[src/rtl/vram_arbiter_pkg.sv]
// vram_arbiter_pkg: shared widths, SVGA line constants, FSM/owner encodings and tag layout
package vram_arbiter_pkg;
   localparam int ADDR_W = 14;
   localparam int DATA_W = 16;
   localparam int LB_AW = 8;
   localparam int H_ACTIVE = 800;
   localparam int H_FP = 40;
   localparam int H_SYNC = 128;
   localparam int H_BP = 88;
   localparam int H_TOTAL = H_ACTIVE + H_FP + H_SYNC + H_BP;
   localparam int V_ACTIVE = 600;
   localparam int V_FP = 1;
   localparam int V_SYNC = 4;
   localparam int V_BP = 23;
   localparam int V_TOTAL = V_ACTIVE + V_FP + V_SYNC + V_BP;
   localparam int BPP = 4;
   // one active line packed into VRAM words
   localparam int BURST_LEN = H_ACTIVE * BPP / DATA_W;
   typedef enum logic {ST_IDLE, ST_FETCH} state_e;
   typedef enum logic {OWN_FETCH, OWN_HOST} owner_e;
   typedef struct packed {
      logic             valid;
      owner_e           owner;
      logic             bank;
      logic [LB_AW-1:0] idx;
   } tag_t;
   function automatic logic is_last(input logic [LB_AW-1:0] idx);
      return idx == LB_AW'(BURST_LEN - 1);
   endfunction
endpackage

[src/rtl/vram_rd_pipe.sv]
// vram_rd_pipe: two-stage tag pipe that routes each VRAM read word to the line buffer or the host
//   clk, rst            clock, synchronous active-high reset
//   i_tag_*             tag of the access presented to VRAM in the next cycle
//   i_mem_rdata         VRAM read data (one cycle after the address)
//   o_lb_we/addr/wdata  line-buffer write port
//   o_fetch_done        pulse with the last line-buffer write of a burst
//   o_host_rvalid/rdata host read return, data held until the next return
//   o_fetch_tail        a fetch word is still in flight
module vram_rd_pipe
   import vram_arbiter_pkg::*;
(
   input  logic              clk,
   input  logic              rst,
   input  logic              i_tag_valid,
   input  logic              i_tag_host,
   input  logic              i_tag_bank,
   input  logic [LB_AW-1:0]  i_tag_idx,
   input  logic [DATA_W-1:0] i_mem_rdata,
   output logic              o_lb_we,
   output logic [LB_AW:0]    o_lb_addr,
   output logic [DATA_W-1:0] o_lb_wdata,
   output logic              o_fetch_done,
   output logic              o_host_rvalid,
   output logic [DATA_W-1:0] o_host_rdata,
   output logic              o_fetch_tail
);
   tag_t              r_s1, r_s2;
   logic              r_lb_we, r_done, r_rvalid;
   logic [LB_AW:0]    r_lb_addr;
   logic [DATA_W-1:0] r_lb_wdata, r_rdata;
   logic              w_fetch1, w_fetch2, w_host2;
   // stage 1 matches the cycle the address is on mem_*, stage 2 the cycle its data returns
   assign w_fetch1 = r_s1.valid & (r_s1.owner == OWN_FETCH);
   assign w_fetch2 = r_s2.valid & (r_s2.owner == OWN_FETCH);
   assign w_host2 = r_s2.valid & (r_s2.owner == OWN_HOST);
   always_ff @(posedge clk) begin
      if (rst) begin
         r_s1 <= '0;
         r_s2 <= '0;
         r_lb_we <= 1'b0;
         r_lb_addr <= '0;
         r_lb_wdata <= '0;
         r_done <= 1'b0;
         r_rvalid <= 1'b0;
         r_rdata <= '0;
      end else begin
         r_s1 <= '{valid: i_tag_valid, owner: (i_tag_host ? OWN_HOST : OWN_FETCH), bank: i_tag_bank, idx: i_tag_idx};
         r_s2 <= r_s1;
         r_lb_we <= w_fetch2;
         r_done <= w_fetch2 & is_last(r_s2.idx);
         r_rvalid <= w_host2;
         if (w_fetch2) begin
            r_lb_addr <= {r_s2.bank, r_s2.idx};
            r_lb_wdata <= i_mem_rdata;
         end
         if (w_host2) r_rdata <= i_mem_rdata;
      end
   end
   assign o_lb_we = r_lb_we;
   assign o_lb_addr = r_lb_addr;
   assign o_lb_wdata = r_lb_wdata;
   assign o_fetch_done = r_done;
   assign o_host_rvalid = r_rvalid;
   assign o_host_rdata = r_rdata;
   assign o_fetch_tail = w_fetch1 | w_fetch2 | r_lb_we;
endmodule

[src/rtl/vram_arbiter.sv]
// vram_arbiter: shares one single-port VRAM between the scan-out line fetcher and a host port
//   clk, rst                      pixel clock, synchronous active-high reset
//   i_fetch_start/base/bank       line-fetch request (base and bank sampled with start)
//   o_fetch_busy/done/ovr         fetch status; ovr is sticky until reset
//   o_lb_we/addr/wdata            line-buffer write port, addr = {bank, word index}
//   i_host_valid/we/addr/wdata    host request, accepted on valid & o_host_ready
//   o_host_rvalid/rdata           host read return
//   o_mem_addr/we/wdata           registered VRAM controls
//   i_mem_rdata                   VRAM read data, one cycle after the address
module vram_arbiter
   import vram_arbiter_pkg::*;
(
   input  logic              clk,
   input  logic              rst,
   input  logic              i_fetch_start,
   input  logic [ADDR_W-1:0] i_fetch_base,
   input  logic              i_fetch_bank,
   output logic              o_fetch_busy,
   output logic              o_fetch_done,
   output logic              o_fetch_ovr,
   output logic              o_lb_we,
   output logic [LB_AW:0]    o_lb_addr,
   output logic [DATA_W-1:0] o_lb_wdata,
   input  logic              i_host_valid,
   output logic              o_host_ready,
   input  logic              i_host_we,
   input  logic [ADDR_W-1:0] i_host_addr,
   input  logic [DATA_W-1:0] i_host_wdata,
   output logic              o_host_rvalid,
   output logic [DATA_W-1:0] o_host_rdata,
   output logic [ADDR_W-1:0] o_mem_addr,
   output logic              o_mem_we,
   output logic [DATA_W-1:0] o_mem_wdata,
   input  logic [DATA_W-1:0] i_mem_rdata
);
   state_e            r_state;
   logic [LB_AW-1:0]  r_cnt;
   logic [ADDR_W-1:0] r_base, r_mem_addr;
   logic              r_bank, r_mem_we, r_ovr;
   logic [DATA_W-1:0] r_mem_wdata;
   logic              w_idle, w_start, w_accept, w_last, w_tail;
   logic              w_tag_valid, w_tag_host, w_tag_bank;
   logic [LB_AW-1:0]  w_next_cnt, w_tag_idx;
   assign w_idle = r_state == ST_IDLE;
   assign w_start = w_idle & i_fetch_start;
   assign o_host_ready = ~rst & w_idle & ~i_fetch_start;
   assign w_accept = i_host_valid & o_host_ready;
   // r_cnt is the index of the word currently on mem_*
   assign w_last = is_last(r_cnt);
   assign w_next_cnt = r_cnt + 1'b1;
   // tag for the access that goes onto mem_* at the next edge; host writes return nothing
   assign w_tag_valid = w_start | ((r_state == ST_FETCH) & ~w_last) | (w_accept & ~i_host_we);
   assign w_tag_host = w_idle & ~w_start;
   assign w_tag_bank = w_start ? i_fetch_bank : r_bank;
   assign w_tag_idx = w_start ? '0 : w_next_cnt;
   always_ff @(posedge clk) begin
      if (rst) begin
         r_state <= ST_IDLE;
         r_cnt <= '0;
         r_base <= '0;
         r_bank <= 1'b0;
         r_mem_addr <= '0;
         r_mem_we <= 1'b0;
         r_mem_wdata <= '0;
         r_ovr <= 1'b0;
      end else begin
         r_mem_we <= 1'b0;
         if (r_state == ST_FETCH && i_fetch_start) r_ovr <= 1'b1;
         if (r_state == ST_IDLE) begin
            if (i_fetch_start) begin
               r_state <= ST_FETCH;
               r_cnt <= '0;
               r_base <= i_fetch_base;
               r_bank <= i_fetch_bank;
               r_mem_addr <= i_fetch_base;
            end else if (w_accept) begin
               r_mem_addr <= i_host_addr;
               r_mem_we <= i_host_we;
               r_mem_wdata <= i_host_wdata;
            end
         end else if (w_last) begin
            r_state <= ST_IDLE;
         end else begin
            r_cnt <= w_next_cnt;
            r_mem_addr <= r_base + ADDR_W'(w_next_cnt);
         end
      end
   end
   vram_rd_pipe u_rd_pipe (
      .clk           (clk),
      .rst           (rst),
      .i_tag_valid   (w_tag_valid),
      .i_tag_host    (w_tag_host),
      .i_tag_bank    (w_tag_bank),
      .i_tag_idx     (w_tag_idx),
      .i_mem_rdata   (i_mem_rdata),
      .o_lb_we       (o_lb_we),
      .o_lb_addr     (o_lb_addr),
      .o_lb_wdata    (o_lb_wdata),
      .o_fetch_done  (o_fetch_done),
      .o_host_rvalid (o_host_rvalid),
      .o_host_rdata  (o_host_rdata),
      .o_fetch_tail  (w_tail)
   );
   // busy spans the issue phase plus the words still draining through the return pipe
   assign o_fetch_busy = (r_state == ST_FETCH) | w_tail;
   assign o_fetch_ovr = r_ovr;
   assign o_mem_addr = r_mem_addr;
   assign o_mem_we = r_mem_we;
   assign o_mem_wdata = r_mem_wdata;
endmodule

[config.mk]
export PLATFORM = asap7
export DESIGN_NAME = vram_arbiter
export DESIGN_NICKNAME = d
export VERILOG_FILES = /design/src/rtl/vram_arbiter_pkg.sv /design/src/rtl/vram_rd_pipe.sv /design/src/rtl/vram_arbiter.sv
export SDC_FILE = /design/constraint.sdc
export NUM_CORES = 1
export LEC_CHECK = 0
export BUFFER_PORTS_ARGS = -buffer_cell BUFx2_ASAP7_75t_R
export CAP_MARGIN = 10
export CELL_PAD_IN_SITES_DETAIL_PLACEMENT = 0
export CELL_PAD_IN_SITES_GLOBAL_PLACEMENT = 2
export CORE_MARGIN = 1.5
export CORE_UTILIZATION = 35
export CORNER = WC
export DETAILED_ROUTE_END_ITERATION = 10
export PLACE_DENSITY_LB_ADDON = 0.1
export SLEW_MARGIN = 40
export SYNTH_ARGS = -nofsm -noshare
export SYNTH_HDL_FRONTEND = slang
export SYNTH_SLANG_ARGS = --single-unit
[constraint.sdc]
# times in ps, capacitances in fF
create_clock -name clk -period 860 [get_ports clk]
set_input_delay 129 -clock clk [delete_from_list [all_inputs] [get_ports clk]]
set_output_delay 129 -clock clk [all_outputs]
set_load 0.5 [all_outputs]
==> results of run 1 <==
[registers in the layout (all words and copies together) (netlist names), 8 cells and up]
| name | flops |
|---|---|
| r_cnt | 8 |
| o_mem_addr | 14 |
| r_base | 14 |
| o_mem_wdata | 16 |
| u_rd_pipe.r_s2 | 11 |
| u_rd_pipe.o_lb_wdata | 16 |
| u_rd_pipe.o_lb_addr | 9 |
| u_rd_pipe.r_s1 | 11 |
| u_rd_pipe.o_host_rdata | 16 |
[report_power, final]
part           leakage (uW)  switching [uW]  internal (uW)
sequential            0.324            4.82            142
clock                 0.117            62.3           96.3
combinational         0.841            21.8           25.6
total                  1.28            88.9            264
[worst max-delay path: cells and delay by family (launching register included)]
family | cells | cell delay (ps)
XOR/XNOR | 2 | 127
adder cells (fa/ha/maj) | 4 | 196
AO/OA/AOI/OAI | 2 | 74
buffers and inverters | 1 | 41
flip-flops | 1 | 142
AND/OR/NAND/NOR | 1 | 80
[cell type report]
| cell class | count | area (sq um) | share of cell area |
|---|---|---|---|
| clock buffer | 21 | 4.65 | 0.0465 |
| clock inverter | 11 | 1.75 | 0.0175 |
| inverter | 107 | 4.71 | 0.0470 |
| multi-input combinational | 363 | 38.0 | 0.380 |
| sequential | 122 | 35.6 | 0.355 |
| tap | 114 | 3.32 | 0.0332 |
| timing repair buffer | 160 | 12.1 | 0.120 |
[through the flow]
stage / utilization / std cells / worst slack [ps]
after floorplan: - / 701 / 191
after global placement: 0.385 / 858 / 179
after detailed placement: 0.388 / 864 / 171
after CTS: 0.415 / 896 / 168
after global routing: 0.415 / 898 / 144
final: 0.415 / 898 / 169
[cell usage in the layout, fill, tap and decap left out, types with 2 or more instances in the layout]
master,n
NOR2x1,27
INVx1,106
BUFx10,18
AOI211x1,2
AND3x1,26
AND2x2,22
CKINVDCx5p33,3
DFFHQNx1,121
INVx3,4
OR3x1,9
BUFx3,7
OR2x2,12
NAND2x1,54
AO221x1,3
NOR3x1,2
AO32x1,3
AOI21x1,3
OAI21x1,5
OA211x2,73
XNOR2x2,11
AOI221x1,5
BUFx2,149
BUFx24,2
AND4x1,5
OR4x1,6
OA21x2,16
INVx6,4
FAx1,2
MAJx2,4
XNOR2x1,2
BUFx6f,4
OA31x2,3
AO21x1,59
XOR2x2,6
[path summary, 6_finish.rpt]
check                                    start                           end  slack [ps]  cells after the start
setup / recovery         r_cnt[1]$_SDFFE_PP0P_   o_mem_addr[11]$_SDFFE_PP0P_         169                     10
hold reg to reg   u_rd_pipe.r_s1[1]$_SDFF_PP0_  u_rd_pipe.r_s2[1]$_SDFF_PP0_          65                      1
setup reg to reg         r_cnt[1]$_SDFFE_PP0P_   o_mem_addr[11]$_SDFFE_PP0P_         169                     10
hold / removal                    i_host_valid           o_mem_we$_SDFF_PP0_          33                      2
[cell families after synthesis]
logic type	count (synthesis)	share of synthesized area
simple gates	164	0.170
fa+ha+maj	6	0.0108
flops	122	0.412
compound gates	174	0.224
xor+xnor	19	0.0356
buf+inv	216	0.148
[layer usage]
layer	track usage	vias to the layer above	wire length, um
M4	0.0252	96	163
M6	0	0	0
M7	0	-	0
M2	0.149	3043	808
M1	-	2375	-
M3	0.128	317	876
M5	0.0254	0	115
==> run summary, run 1 <==
Post-CTS Setup Inserts - 0
clock latency on the worst-skew pair - 123 ps
Pre-Repair DR Iteration Count - 2
CTS tree - built
count leader, synth - DFFHQNx1
clk_skew - 8.70 ps
Placement Cell Area - 93.5 sq um
outcome - complete, no violations
IO Port Bufs - 143
CTS root buf - BUFx4
vias in the first global route - 5537
leakage power - 1.28 uW
die width - 18.7 um
worst-path cell chain - XNOR2x2 > FAx1 > INVx1 > FAx1 > MAJx2 > MAJx2 > AOI221x1 > OR4x1 > XNOR2x1 > AOI221x1
Starting Density - 0.359
PwrDens - 3540 nW/um^2
top cells by area, synth - DFFHQNx1 41%, OA211x2 9.9%, BUFx2 8.9%
synth warn - 1
Tcrit/Tclk final - 0.804
Hold Fails Final Rpt - 0
post-layout min period - 691 ps
total CTS buffers - 17
RSZ-0062 raised after global routing - no
Crit. End Element - register
Synth area leader - DFFHQNx1
Hold Slack - 33.1 ps
largest net degree at the start of global routing - 48
Clock Path Buffers - 2
async set or reset register ratio after synthesis - 0
DR WL/cell - 2.19 um
worst vdd ir - 1150 uV
Final Cell Area - 100 sq um
post-synth cell types - 33
Synth-to-Final Area Change - 15.9%
FF+latch count, synth - 122
Synth Instances - 701
hpwl dp - 1460 um
Synth top area share - 0.412
Critical Path RT - 953 ps
first-pass GRT wire length - 2940 um
WP data arrival - 785 ps
remaining antenna violation count - 0
Total GRT Usage - 0.0668
CTS H-Tree Depth - 4
CTS resizes - 0
Highest Clock Rate - 1450 MHz
post-synthesis sequential area ratio - 0.412
Crit Path Class - register to register
worst slew pin tran - 172 ps
GP Congestion - 0.521
synthesized area - 86.4 sq um
final setup vio count - 0
height of the die - 18.7 um
synthesized area per cell - 0.123 sq um
# diodes - 0
row cnt - 57
top_reg_cell synth - DFFHQNx1
Hold/Removal Path Class - primary input to register
total power - 354 uW
clock-pin slew on the worst setup and hold paths - 23 ps
IO Pins - 144
DRC viols - 0
Setup crit start kind - register
Nets - 839
number of max-cap violations - 0
Synthesized Nets - 769
via count - 5831
max incr delay on CP - 142 ps
layout cell share with drive strength beyond 1 - 0.436
clk sink count - 122
total grt overflow - 0
Core Area - 241 sq um
Die ar. - 350 sq um
Synth top cells by count - 122 x DFFHQNx1, 107 x INVx1, 105 x BUFx2
crit path max fanout - 11
slew margin rel. - 0.462
CP max-delay cell - DFFHQNx1
vias per cell - 6.49
routed wire length - 1960 um
max-slew violation count - 0
Post-CTS Hold Buffers - 0
fill count - 1253
Initial DRC Count - 141
TNS Setup - 0 ps
(Power assumes the default switching activity.)
==> inputs of run 2 (changes only) <==
clock period = 700 ps   (was 860 ps; I/O delays follow)
==> run 2 against run 1 <==
Compared with the run above: sequential share of layout area down 0.083 points; first-iteration DRC count shrank 4.3%; global-route usage up 0.15 points; largest cell class unchanged; final area is 0.23% higher; routed wire length is 1.2% higher; highest routed layer unchanged; sequential power grew 22%; critical path type unchanged; largest power group unchanged; final cell count grew 0.78%; critical path depth up 1; register-to-register slack worse by 120 ps.
==> run summary, run 2 (synthesis gave the netlist of run 1 again) <==
largest net degree at the start of global routing - 93 (was 48)
leakage power - 1.30 uW (was 1.28 uW)
WP data arrival - 749 ps (was 785 ps)
clk_skew - 8.52 ps (was 8.70 ps)
GP Congestion - 0.512 (was 0.521)
first-pass GRT wire length - 3000 um (was 2940 um)
TNS Setup - 0 ps (unchanged)
hpwl dp - 1480 um (was 1460 um)
clock latency on the worst-skew pair - 123 ps (about the same)
Hold Fails Final Rpt - 0 (unchanged)
Initial DRC Count - 135 (was 141)
RSZ-0062 raised after global routing - no (unchanged)
row cnt - 57 (unchanged)
Hold/Removal Path Class - primary input to register (unchanged)
number of max-cap violations - 0 (unchanged)
Highest Clock Rate - 1530 MHz (was 1450 MHz)
CTS resizes - 0 (unchanged)
Post-CTS Setup Inserts - 0 (unchanged)
vias per cell - 6.54 (was 6.49)
vias in the first global route - 5574 (was 5537)
Crit Path Class - register to register (unchanged)
routed wire length - 1990 um (was 1960 um)
Placement Cell Area - 94.0 sq um (was 93.5 sq um)
critical path buffer and inverter count - 2 (was 1)
fill count - 1284 (was 1253)
slew margin rel. - 0.492 (was 0.462)
DRC viols - 0 (unchanged)
IO Port Bufs - 143 (unchanged)
total grt overflow - 0 (unchanged)
Clock Path Buffers - 2 (unchanged)
most common cell after layout, fill and taps aside - BUFx2 (unchanged)
PwrDens - 4330 nW/um^2 (was 3540 nW/um^2)
height of the die - 18.7 um (unchanged)
total CTS buffers - 17 (unchanged)
Core Area - 241 sq um (unchanged)
max incr delay on CP - 82 ps (was 142 ps)
Critical Path RT - 794 ps (was 953 ps)
CTS root buf - BUFx4 (unchanged)
Final Cell Area - 100 sq um (about the same)
Die ar. - 350 sq um (unchanged)
clk sink count - 122 (unchanged)
layout cell share with drive strength beyond 1 - 0.441 (was 0.436)
max-slew violation count - 0 (unchanged)
clock-pin slew on the worst setup and hold paths - 22 ps (was 23 ps)
outcome - complete, no violations (unchanged)
CTS tree - built (unchanged)
worst slew pin tran - 162 ps (was 172 ps)
Crit. End Element - register (unchanged)
Total GRT Usage - 0.0683 (was 0.0668)
remaining antenna violation count - 0 (unchanged)
worst vdd ir - 1270 uV (was 1150 uV)
DR WL/cell - 2.19 um (about the same)
post-layout min period - 655 ps (was 691 ps)
worst-path cell chain - BUFx2 > NAND2x1 > FAx1 > INVx1 > FAx1 > MAJx2 > MAJx2 > AOI221x1 > OR4x1 > XNOR2x1 > AOI221x1 (was XNOR2x2 > FAx1 > INVx1 > FAx1 > MAJx2 > MAJx2 > AOI221x1 > OR4x1 > XNOR2x1 > AOI221x1)
Post-CTS Hold Buffers - 0 (unchanged)
Nets - 846 (was 839)
IO Pins - 144 (unchanged)
Starting Density - 0.359 (unchanged)
die width - 18.7 um (unchanged)
# diodes - 0 (unchanged)
Pre-Repair DR Iteration Count - 2 (unchanged)
Setup crit start kind - register (unchanged)
commonest cells after routing, fill and taps aside - 156 x BUFx2, 121 x DFFHQNx1, 106 x INVx1 (was 149 x BUFx2, 121 x DFFHQNx1, 106 x INVx1)
Synth-to-Final Area Change - 16.1% (was 15.9%)
CP max-delay cell - DFFHQNx1 (unchanged)
Tcrit/Tclk final - 0.936 (was 0.804)
final setup vio count - 0 (unchanged)
via count - 5923 (was 5831)
kind of cell adding the most delay to the critical path - adder cells (unchanged)
CTS H-Tree Depth - 4 (unchanged)
crit path max fanout - 15 (was 11)
run 2: final timing paths:
path,slack [ps],depth (start not counted),start,end
worst max-delay path,45,11,r_cnt[0]$_SDFFE_PP0P_,o_mem_addr[11]$_SDFFE_PP0P_
worst min register to register,65,1,u_rd_pipe.r_s1[6]$_SDFF_PP0_,u_rd_pipe.r_s2[6]$_SDFF_PP0_
worst max register to register,45,11,r_cnt[0]$_SDFFE_PP0P_,o_mem_addr[11]$_SDFFE_PP0P_
worst min-delay path,10,2,i_host_valid,o_mem_we$_SDFF_PP0_
run 2: final cells by class:
cell class,count,area [sq um],area share
well taps,114,3.32,0.0331
clock buffers,23,4.88,0.0487
flip-flops and latches,122,35.6,0.355
clock inverters,9,0.860,0.00857
inverters,107,4.71,0.0469
repair buffers,167,12.9,0.129
multi-input cells,363,38.0,0.379
run 2: metrics by stage:
stage,hold slack (ps),util,power (uW),std cells,worst slack [ps]
2_1_floorplan,71.7,-,233,701,30.7
3_3_place_gp,72.1,0.387,246,865,59.2
3_5_place_dp,72.8,0.390,247,871,49.7
4_1_cts,6.54,0.414,438,903,43.9
5_1_grt,2.06,0.416,448,905,18.6
6_report,9.63,0.416,435,905,45.1
run 2: power breakdown:
group / total [uW] / switching [uW] / leakage (uW) / internal, uW
sequential: 181 / 5.68 / 0.324 / 175
combinational: 60.1 / 27.0 / 0.857 / 32.2
clock: 194 / 73.3 / 0.116 / 120
run 2: routing by layer:
layer | GRT usage | vias to the layer above | wire, um
M7 | 0 | - | 0
M6 | 0 | 0 | 0
M5 | 0.0237 | 0 | 104
M4 | 0.0251 | 97 | 145
M3 | 0.135 | 310 | 917
M2 | 0.151 | 3127 | 818
M1 | - | 2389 | -
==> inputs of run 3 (changes only) <==
==> constraint.sdc (replaced) <==
# times in ps, capacitances in fF
create_clock -name clk -period 700 [get_ports clk]
set_input_delay 35 -clock clk [delete_from_list [all_inputs] [get_ports clk]]
set_output_delay 35 -clock clk [all_outputs]
set_load 0.5 [all_outputs]
==> run 3 against run 2 <==
Compared with the run above: utilization grew 3.0 points; combinational power grew 14%; via count grew 7.8%; largest cell class unchanged; maximum frequency grew 2.4%; sequential power is essentially flat; worst hold slack lost 0.25 ps; largest power group unchanged; count of clock-buffer cells in the layout shrank 1; critical endpoint unchanged; global-route usage grew 0.18 points; final area grew 7.2%; register-to-register slack gained 16 ps.
==> run summary, run 3 (synthesis gave the netlist of run 1 again) <==
Pre-Repair DR Iteration Count - 4 (was 2)
CTS resizes - 0 (unchanged)
clk sink count - 122 (unchanged)
Highest Clock Rate - 1560 MHz (was 1530 MHz)
total CTS buffers - 17 (unchanged)
vias per cell - 6.29 (was 6.54)
Starting Density - 0.359 (unchanged)
CTS tree - built (unchanged)
M3 wire length - 959 um (was 917 um)
clock latency on the worst-skew pair - 122 ps (was 123 ps)
layout cell share with drive strength beyond 1 - 0.511 (was 0.441)
kind of cell adding the most delay to the critical path - adder cells (unchanged)
worst vdd ir - 1260 uV (was 1270 uV)
Post-CTS Hold Buffers - 116 (was 0)
commonest cells after routing, fill and taps aside - 266 x BUFx2, 122 x DFFHQNx1, 104 x INVx1 (was 156 x BUFx2, 121 x DFFHQNx1, 106 x INVx1)
number of max-cap violations - 0 (unchanged)
total power - 432 uW (was 435 uW)
Crit Path Class - register to register (unchanged)
M4 wire length - 155 um (was 145 um)
# diodes - 0 (unchanged)
Clock Path Buffers - 2 (unchanged)
Core Area - 241 sq um (unchanged)
WP data arrival - 731 ps (was 749 ps)
fill count - 1305 (was 1284)
remaining antenna violation count - 0 (unchanged)
max incr delay on CP - 86 ps (was 82 ps)
Tcrit/Tclk final - 0.913 (was 0.936)
pre-CTS setup slack - 67.5 ps (was 49.7 ps)
Initial DRC Count - 154 (was 135)
M2 Routed Length - 830 um (was 818 um)
hpwl dp - 1480 um (about the same)
Setup crit start kind - register (unchanged)
Hold Fails Final Rpt - 0 (unchanged)
Post-CTS Setup Inserts - 0 (unchanged)
clock-pin slew on the worst setup and hold paths - 22 ps (about the same)
total grt overflow - 0 (unchanged)
CTS H-Tree Depth - 4 (unchanged)
crit path max fanout - 15 (unchanged)
post-layout min period - 639 ps (was 655 ps)
largest net degree at the start of global routing - 65 (was 93)
CTS root buf - BUFx4 (unchanged)
DR WL/cell - 2.03 um (was 2.19 um)
Total GRT Usage - 0.0701 (was 0.0683)
IO Port Bufs - 143 (unchanged)
die width - 18.7 um (unchanged)
final setup vio count - 0 (unchanged)
vias in the first global route - 6184 (was 5574)
outcome - complete, no violations (unchanged)
worst slew pin tran - 169 ps (was 162 ps)
GP Congestion - 0.517 (was 0.512)
Crit. End Element - register (unchanged)
via count - 6384 (was 5923)
max-slew violation count - 0 (unchanged)
TNS Setup - 0 ps (unchanged)
IO Pins - 144 (unchanged)
first-pass GRT wire length - 3130 um (was 3000 um)
RSZ-0062 raised after global routing - no (unchanged)
slew margin rel. - 0.471 (was 0.492)
worst-path cell chain - BUFx3 > NAND2x1 > FAx1 > INVx1 > FAx1 > MAJx2 > MAJx2 > AOI221x1 > OR4x1 > XNOR2x1 > AOI221x1 (was BUFx2 > NAND2x1 > FAx1 > INVx1 > FAx1 > MAJx2 > MAJx2 > AOI221x1 > OR4x1 > XNOR2x1 > AOI221x1)
height of the die - 18.7 um (unchanged)
Critical Path RT - 792 ps (was 794 ps)
Hold/Removal Path Class - primary input to register (unchanged)
critical path buffer and inverter count - 2 (unchanged)
Synth-to-Final Area Change - 24.5% (was 16.1%)
Nets - 956 (was 846)
Die ar. - 350 sq um (unchanged)
clk_skew - 8.08 ps (was 8.52 ps)
CP max-delay cell - DFFHQNx1 (unchanged)
leakage power - 1.40 uW (was 1.30 uW)
routed wire length - 2060 um (was 1990 um)
PwrDens - 4010 nW/um^2 (was 4330 nW/um^2)
most common cell after layout, fill and taps aside - BUFx2 (unchanged)
DRC viols - 0 (unchanged)
setup slack after layout - 60.6 ps (was 45.1 ps)
row cnt - 57 (unchanged)
[run 3: area by class of cell]
class	count	area, sq um	area share
Multi-Input combinational cell	363	38.0	0.353
Timing Repair Buffer	277	20.5	0.191
Clock buffer	22	4.45	0.0413
Inverter	107	4.74	0.0440
Sequential cell	122	35.6	0.331
Clock inverter	10	0.948	0.00881
Tap cell	114	3.32	0.0309
[run 3: stage by stage]
step	std cells	hold WS, ps	instance area, sq um	util
2_1_floorplan	701	37.9	86.4	-
3_3_place_gp	861	68.0	93.0	0.386
4_1_cts	1015	7.26	108	0.446
6_report	1015	9.38	108	0.447
5_1_grt	1015	5.45	108	0.447
3_5_place_dp	867	68.8	93.7	0.389
[run 3: layer usage]
layer / vias up / share of wire / track usage
M1: 2609 / - / -
M2: 3365 / 0.40 / 0.152
M3: 321 / 0.47 / 0.141
M4: 89 / 0.075 / 0.0242
M5: 0 / 0.054 / 0.0244
M6: 0 / 0 / 0
M7: - / 0 / 0
[run 3: worst register-to-register path, stage delays in order, from the launching register on]
cell	delay [ps]
DFFHQNx1	86
BUFx3	61
NAND2x1	29
FAx1	35
INVx1	41
FAx1	60
MAJx2	60
MAJx2	43
AOI221x1	51
OR4x1	81
XNOR2x1	39
AOI221x1	26
[run 3: report_power, final]
part,internal (uW),switching (uW)
Sequential,175,5.03
Combinational,37.7,29.8
Clock,110,73.3
[run 3: worst paths after layout]
| check | startpoint | to | slack (ps) | depth (start not counted) |
|---|---|---|---|---|
| setup / recovery | r_cnt[0]$_SDFFE_PP0P_ | o_mem_addr[11]$_SDFFE_PP0P_ | 61 | 11 |
| hold / removal | i_host_addr[11] | o_mem_addr[11]$_SDFFE_PP0P_ | 9 | 5 |
| setup reg to reg | r_cnt[0]$_SDFFE_PP0P_ | o_mem_addr[11]$_SDFFE_PP0P_ | 61 | 11 |
| hold reg to reg | u_rd_pipe.r_s1[3]$_SDFF_PP0_ | u_rd_pipe.r_s2[3]$_SDFF_PP0_ | 65 | 1 |
